==> config.mk <==
export PLATFORM = ihp-sg13g2
export DESIGN_NAME = pop_best_select_flat
export DESIGN_NICKNAME = d
export VERILOG_FILES = /design/src/rtl/pop_best_select_pkg.sv /design/src/rtl/pop_best_select_if.sv /design/src/rtl/pop_best_select_best2_update.sv /design/src/rtl/pop_best_select.sv /design/src/flat_wrapper.sv
export SDC_FILE = /design/constraint.sdc
export NUM_CORES = 2
export LEC_CHECK = 0
export BUFFER_PORTS_ARGS = -buffer_cell sg13g2_buf_1
export CAP_MARGIN = 20
export CORE_MARGIN = 17
export CORE_UTILIZATION = 44
export DETAILED_ROUTE_END_ITERATION = 8
export GPL_TIMING_DRIVEN = 1
export PLACE_DENSITY_LB_ADDON = 0.2
export RECOVER_POWER = 100
export SLEW_MARGIN = 15
export SYNTH_ARGS = -nofsm -noshare
export SYNTH_HDL_FRONTEND = slang
export SYNTH_HIERARCHICAL = 1
export SYNTH_SLANG_ARGS = --single-unit
==> constraint.sdc <==
create_clock -name clk -period 4 [get_ports clk]
set_input_delay 0.2 -clock clk [delete_from_list [all_inputs] [get_ports clk]]
set_output_delay 0.2 -clock clk [all_outputs]
set_load 0.03 [all_outputs]
==> src/rtl/pop_best_select_pkg.sv <==
// Shared parameters, FSM encoding and bus helpers for the population
// best/second-best selector and its upstream distance stage.
package gbr_pkg;
    localparam int N_IND  = 50;
    localparam int DIST_W = 12;
    localparam int IDX_W  = 6;
    localparam int SUM_W  = 18;

    typedef enum logic [1:0] {IDLE, SCAN, FINISH} state_t;

    function automatic logic [DIST_W-1:0] dist_at(
        input logic [N_IND*DIST_W-1:0] bus,
        input logic [IDX_W-1:0]        i
    );
        return bus[int'(i)*DIST_W +: DIST_W];
    endfunction
endpackage

==> src/rtl/pop_best_select_if.sv <==
// Start/result bus between the GA controller (master) and the selector (slave).
interface pop_best_select_if;
    import gbr_pkg::*;

    logic                    start;
    logic [N_IND*DIST_W-1:0] distances;
    logic                    busy;
    logic                    done;
    logic [IDX_W-1:0]        best_idx;
    logic [DIST_W-1:0]       best_dist;
    logic [IDX_W-1:0]        second_idx;
    logic [DIST_W-1:0]       second_dist;
    logic [SUM_W-1:0]        total_dist;

    modport master (
        output start, distances,
        input  busy, done, best_idx, best_dist, second_idx, second_dist, total_dist
    );

    modport slave (
        input  start, distances,
        output busy, done, best_idx, best_dist, second_idx, second_dist, total_dist
    );
endinterface

==> src/rtl/pop_best_select_best2_update.sv <==
// Combinational best/second-best update for one new (distance, index) entry.
// Strict compares keep the lowest index among equal distances.
module best2_update
    import gbr_pkg::*;
(
    input  logic [DIST_W-1:0] i_best_dist,
    input  logic [IDX_W-1:0]  i_best_idx,
    input  logic              i_best_vld,
    input  logic [DIST_W-1:0] i_sec_dist,
    input  logic [IDX_W-1:0]  i_sec_idx,
    input  logic              i_sec_vld,
    input  logic [DIST_W-1:0] i_d,
    input  logic [IDX_W-1:0]  i_i,
    output logic [DIST_W-1:0] o_best_dist,
    output logic [IDX_W-1:0]  o_best_idx,
    output logic              o_best_vld,
    output logic [DIST_W-1:0] o_sec_dist,
    output logic [IDX_W-1:0]  o_sec_idx,
    output logic              o_sec_vld
);
    always_comb begin
        o_best_dist = i_best_dist;
        o_best_idx  = i_best_idx;
        o_best_vld  = i_best_vld;
        o_sec_dist  = i_sec_dist;
        o_sec_idx   = i_sec_idx;
        o_sec_vld   = i_sec_vld;
        if (!i_best_vld) begin
            o_best_dist = i_d;
            o_best_idx  = i_i;
            o_best_vld  = 1'b1;
        end else if (i_d < i_best_dist) begin
            // old best is demoted, never lost
            o_sec_dist  = i_best_dist;
            o_sec_idx   = i_best_idx;
            o_sec_vld   = 1'b1;
            o_best_dist = i_d;
            o_best_idx  = i_i;
        end else if (!i_sec_vld || (i_d < i_sec_dist)) begin
            o_sec_dist  = i_d;
            o_sec_idx   = i_i;
            o_sec_vld   = 1'b1;
        end
    end
endmodule

==> src/rtl/pop_best_select.sv <==
// Scans a snapshot of the population distances one entry per cycle, picking
// the two fittest individuals (crossover parents) and the population total.
module pop_best_select
    import gbr_pkg::*;
(
    input  logic               clk,
    input  logic               rst,
    pop_best_select_if.slave   bus
);
    if (N_IND < 2) begin : g_chk_n
        $error("pop_best_select: N_IND must be >= 2");
    end
    if (SUM_W < DIST_W + IDX_W) begin : g_chk_sum
        $error("pop_best_select: SUM_W too narrow for the population total");
    end

    localparam logic [IDX_W-1:0] LAST_IDX = IDX_W'(N_IND - 1);

    state_t                  r_state;
    logic [N_IND*DIST_W-1:0] r_snap;
    logic [IDX_W-1:0]        r_idx;
    logic [SUM_W-1:0]        r_sum;
    logic                    r_busy;
    logic                    r_done;

    // working pair, only meaningful while scanning
    logic [DIST_W-1:0]       r_wb_dist, r_ws_dist;
    logic [IDX_W-1:0]        r_wb_idx,  r_ws_idx;
    logic                    r_wb_vld,  r_ws_vld;

    // published results, held until the next FINISH
    logic [DIST_W-1:0]       r_best_dist, r_sec_dist;
    logic [IDX_W-1:0]        r_best_idx,  r_sec_idx;
    logic [SUM_W-1:0]        r_total;

    logic [DIST_W-1:0]       w_d;
    logic [DIST_W-1:0]       w_nb_dist, w_ns_dist;
    logic [IDX_W-1:0]        w_nb_idx,  w_ns_idx;
    logic                    w_nb_vld,  w_ns_vld;

    assign w_d = dist_at(r_snap, r_idx);

    best2_update u_best2 (
        .i_best_dist (r_wb_dist),
        .i_best_idx  (r_wb_idx),
        .i_best_vld  (r_wb_vld),
        .i_sec_dist  (r_ws_dist),
        .i_sec_idx   (r_ws_idx),
        .i_sec_vld   (r_ws_vld),
        .i_d         (w_d),
        .i_i         (r_idx),
        .o_best_dist (w_nb_dist),
        .o_best_idx  (w_nb_idx),
        .o_best_vld  (w_nb_vld),
        .o_sec_dist  (w_ns_dist),
        .o_sec_idx   (w_ns_idx),
        .o_sec_vld   (w_ns_vld)
    );

    always_ff @(posedge clk) begin
        if (rst) begin
            r_state     <= IDLE;
            r_snap      <= '0;
            r_idx       <= '0;
            r_sum       <= '0;
            r_busy      <= 1'b0;
            r_done      <= 1'b0;
            r_wb_dist   <= '0;
            r_wb_idx    <= '0;
            r_wb_vld    <= 1'b0;
            r_ws_dist   <= '0;
            r_ws_idx    <= '0;
            r_ws_vld    <= 1'b0;
            r_best_dist <= '0;
            r_best_idx  <= '0;
            r_sec_dist  <= '0;
            r_sec_idx   <= '0;
            r_total     <= '0;
        end else begin
            r_done <= 1'b0;
            case (r_state)
                IDLE: begin
                    if (bus.start) begin
                        r_snap   <= bus.distances;
                        r_wb_vld <= 1'b0;
                        r_ws_vld <= 1'b0;
                        r_sum    <= '0;
                        r_idx    <= '0;
                        r_busy   <= 1'b1;
                        r_state  <= SCAN;
                    end
                end
                SCAN: begin
                    r_wb_dist <= w_nb_dist;
                    r_wb_idx  <= w_nb_idx;
                    r_wb_vld  <= w_nb_vld;
                    r_ws_dist <= w_ns_dist;
                    r_ws_idx  <= w_ns_idx;
                    r_ws_vld  <= w_ns_vld;
                    r_sum     <= r_sum + SUM_W'(w_d);
                    if (r_idx == LAST_IDX) r_state <= FINISH;
                    else                   r_idx   <= r_idx + IDX_W'(1);
                end
                FINISH: begin
                    r_best_dist <= r_wb_dist;
                    r_best_idx  <= r_wb_idx;
                    r_sec_dist  <= r_ws_dist;
                    r_sec_idx   <= r_ws_idx;
                    r_total     <= r_sum;
                    r_done      <= 1'b1;
                    r_busy      <= 1'b0;
                    r_state     <= IDLE;
                end
                default: r_state <= IDLE;
            endcase
        end
    end

    assign bus.busy        = r_busy;
    assign bus.done        = r_done;
    assign bus.best_idx    = r_best_idx;
    assign bus.best_dist   = r_best_dist;
    assign bus.second_idx  = r_sec_idx;
    assign bus.second_dist = r_sec_dist;
    assign bus.total_dist  = r_total;
endmodule

==> src/flat_wrapper.sv <==
// flat-port wrapper written by rule: the top's interface ports become plain ports
module pop_best_select_flat import gbr_pkg::*;
  (clk, rst, bus_start, bus_distances, bus_busy, bus_done, bus_best_idx, bus_best_dist, bus_second_idx, bus_second_dist, bus_total_dist);
  pop_best_select_if bus_i ();
  input  logic clk;
  input  logic rst;
  input wire logic [$bits(bus_i.start)-1:0] bus_start;
  input wire logic [$bits(bus_i.distances)-1:0] bus_distances;
  output wire logic [$bits(bus_i.busy)-1:0] bus_busy;
  output wire logic [$bits(bus_i.done)-1:0] bus_done;
  output wire logic [$bits(bus_i.best_idx)-1:0] bus_best_idx;
  output wire logic [$bits(bus_i.best_dist)-1:0] bus_best_dist;
  output wire logic [$bits(bus_i.second_idx)-1:0] bus_second_idx;
  output wire logic [$bits(bus_i.second_dist)-1:0] bus_second_dist;
  output wire logic [$bits(bus_i.total_dist)-1:0] bus_total_dist;
  assign bus_i.start = bus_start;
  assign bus_i.distances = bus_distances;
  assign bus_busy = bus_i.busy;
  assign bus_done = bus_i.done;
  assign bus_best_idx = bus_i.best_idx;
  assign bus_best_dist = bus_i.best_dist;
  assign bus_second_idx = bus_i.second_idx;
  assign bus_second_dist = bus_i.second_dist;
  assign bus_total_dist = bus_i.total_dist;
  pop_best_select u_core (.clk(clk), .rst(rst), .bus(bus_i));
endmodule
==> results.md <==
- Finished Core Util: 59.99%
- First-pass GRT wire length: 271.6 mm
- Sink Count: 720
- Post-DP Area: 0.07706 sq mm
- Net Switching: 3266 uW
- Combinational share of power: 9.7%
- Antenna violations before repair: 0
- Metal2 GRT Util: 31.60%
- Status: finished, violations left
- Total CTS buffers: 107
- CTS clk-pin slew, worst paths: 30 ps
- Synth area leader: dfrbpq_1
- Slew margin rel.: 68.16%
- Root Buffer: buf_16
- CTS max path bufs: 3
- Setup Total Neg Slack: 0 ps
- RSZ-0062 raised after global routing: false
- Tightest Hold Check Type: input pin to flop
- Placer Congestion: 0.5953
- Worst vdd ir: 3478 uV
- Reg-to-Reg Start: u_core/r_idx[2]
- Period utilization: 93.08%
- Remaining DRCs: 0
- Failing checks: max-fanout violations
- Startpoint types: flop
- Req. time, crit path: 4220 ps
- Metal3 Track Usage GR: 21.47%
- Area Growth Syn to Fin: 34.54%
- Lkg Pwr: 4.342 uW
- Seq cells post-synth: 720
- ANT nets after route: 0
- IO buf count: 658
- Worst-path fanout max: 8
- Largest family of logic cells by synthesized area: simple AND/OR/NAND/NOR gates
- Syn Area/Cell: 17.17 sq um
- N_taps: 0
- Initial Utilization: 44.59%
- Post-Layout Inst Area: 0.09003 sq mm
- Final Hold Fails: 0
- Critical path class: flop to flop
- Worst-Margin Slew: 798.3 ps
- H-tree levels: 4
- CTS tree: done
- Yosys warns: 5
- Cells after DPL: 5405
- Average wire per standard cell: 31.99 microns
- CP startpoint: u_core/r_idx[2]
- XOR/XNOR Fraction of Synth Area: 0.2603%
- Max cap viols: 0
- Grt total ovfl: 0
- Area contributors post-synth: dfrbpq_1 (53%), nand2_1 (14%), a21oi_1 (9.1%)
- Initial DRC count: 2323
- Final Setup Violations: 0
- Clock power share: 34.1%
- Post-synthesis sequential area ratio: 52.71%
- Fin cells: 6005
- Ant diodes: 0
- PD cells: 204.7 mW/mm^2
- Primary FF master, synth: dfrbpq_1
- Reg power frac: 56.2%
- Count leader, synth: nand2_1
- Worst EP arrival: 3940 ps
- Switching Share: 17.73%
- # rows: 102
- Pin count of the biggest net entering global routing: 17
- Layout Nets: 6604
- Die H: 424.0 microns
- Final critical-path required period: 3723 ps
- Simple-gate portion of the synthesized area: 18.22%
- Vias in the first global route: 34.81k
- Tot Pwr: 18430 uW
- Vias per inst: 5.834
- Slew Viols, Final: 0
- Clock latency at the later pin of the worst-skew pair: 360 ps
- # IOs: 659
- Core area: 0.1501 sq mm
- Internal power: 15160 uW
- Total track usage: 13.29%
- Routed via count: 35.03k
- Global route hottest layer: Metal2
- Min-delay src: bus_distances[21]
- Grt Metal4 use: 1.111%
- Ratio of cells with drive above 1 in the final layout: 2.698%
- Die Wd: 424.0 microns
- Post-synthesis mux area share: 10.06%
- DRT Wirelength: 192.1 mm
- Die Footprint: 0.1798 sq mm
- Max-fanout violation count: 1
- Detailed Place HPWL: 149.5 mm
- Top cell type's share of synthesized area: 52.71%
- Number of fill cells: 7615
- DR pass1 iterations: 7
- Synth Instances: 3898
- Yosys cell types: 40
- Compound-gate portion of the synthesized area: 12.67%
- Mapped cell area: 0.06692 sq mm
- Fmax: 0.2686 GHz
- Synth cell count leaders: nand2_1 (1324), dfrbpq_1 (720), a21oi_1 (671), buf_1 (273), mux4_1 (131)
- Clock skew: 20.94 ps
- Critical Path Sink Type: flop
-- per-stage QoR --
step	worst slack [ps]	hold slack [ps]
2_1_floorplan	1004	275.5
5_1_grt	5.418	-4.513
6_report	276.7	53.31
4_1_cts	181.0	0.08829
3_3_place_gp	264.8	286.0
3_5_place_dp	174.9	289.0
-- flip-flops by register name (all words and copies together), names as in the netlist --
name and cells:
u_core/bus.busy 1, u_core/r_ws_vld 1, u_core/bus.done 1, u_core/r_sum 18, u_core/r_state 2, u_core/r_wb_vld 1
u_core/r_ws_dist 12, u_core/r_ws_idx 6, u_core/r_snap 600, u_core/bus.best_dist 12, u_core/r_idx 6, u_core/r_wb_dist 12
u_core/bus.total_dist 18, u_core/bus.second_idx 6, u_core/r_wb_idx 6, u_core/bus.second_dist 12, u_core/bus.best_idx 6
-- path summary, 6_finish.rpt --
| check | to | cells after the start | slack [ps] |
|---|---|---|---|
| max | u_core/r_wb_dist[7] | 20 | 280 |
| min | u_core/r_snap[21] | 3 | 50 |
| max reg2reg | u_core/r_wb_dist[7] | 20 | 280 |
| min reg2reg | u_core/r_snap[462] | 2 | 300 |
-- critical path, cell delays in order, from the launching register on --
cell and delay (ps):
dfrbpq_1 350, buf_4 210, buf_1 200, buf_1 290, mux4_1 210, mux4_1 210, nand2_1 90, a22oi_1 160
buf_1 210, inv_1 120, o21ai_1 80, nand4_1 140, a221oi_1 150, buf_2 130, nand3b_1 90, nand4_1 210
buf_1 220, buf_1 200, mux2_1 170, nand2_1 60, a21oi_1 80
-- power groups by stage --
stage          clock network [uW]  registers [uW]  logic, uW
2_1_floorplan                   0           10400        962
3_3_place_gp                    0           10400       1440
3_5_place_dp                    0           10400       1460
4_1_cts                      6310           10400       1710
5_1_grt                      6560           10400       1950
6_report                     6280           10400       1790
-- what timing repair did --
item / 4_1_cts / 5_1_grt
endpoints found under the setup margin: 0 / 18
setup buffers: 0 / 6
gates resized for setup: 0 / 3
hold endpoints to repair: 404 / 77
hold buffers: 404 / 77
-- layout make-up --
type	count	area, sq um	area share [%]
sequential	720	35270	39.18
timing repair buffer	1616	16200	17.99
tie	721	5233	5.812
multi-input combinational	2721	27580	30.63
inverter	114	622.3	0.6912
clock buffer	113	5126	5.693
-- cell families after synthesis --
group                     after synthesis
AOI/OAI and AO/OA                     882
xor gates and xnor gates               12
DFF                                   720
muxes                                 227
other                                   2
buffers and inverters                 455
and+or+nand+nor                      1600
-- cells in the final DEF, fill, tap and decap left out, types with 3 or more instances in the layout --
cell              n
a221oi_1         47
xor2_1            3
buf_16          113
dfrbpq_1        719
nor3_1           39
or3_1             6
or2_1            14
mux2_1           96
a21oi_1         671
inv_1           113
xnor2_1           9
a21oi_2           4
nor4_1            9
dlygate4sd3_1   481
mux4_1          131
o21ai_1          62
buf_2            26
buf_1          1103
nand2_1        1323
a21o_1           11
nor2_1           69
nand2b_1         30
and3_1            5
buf_4             4
nand4_1           6
tiehi           721
and2_1           10
and4_1            5
nor2b_1          36
nand3b_1          9
nand3_1          29
a22oi_1          85
nor4_2            3
-- routing by layer --
metal / up-vias / wire length (microns)
Metal5: - / 56
Metal3: 1266 / 84800
Metal4: 12 / 11660
Metal1: 17410 / -
Metal2: 16340 / 95580
Power figures use the tool's default switching activity.
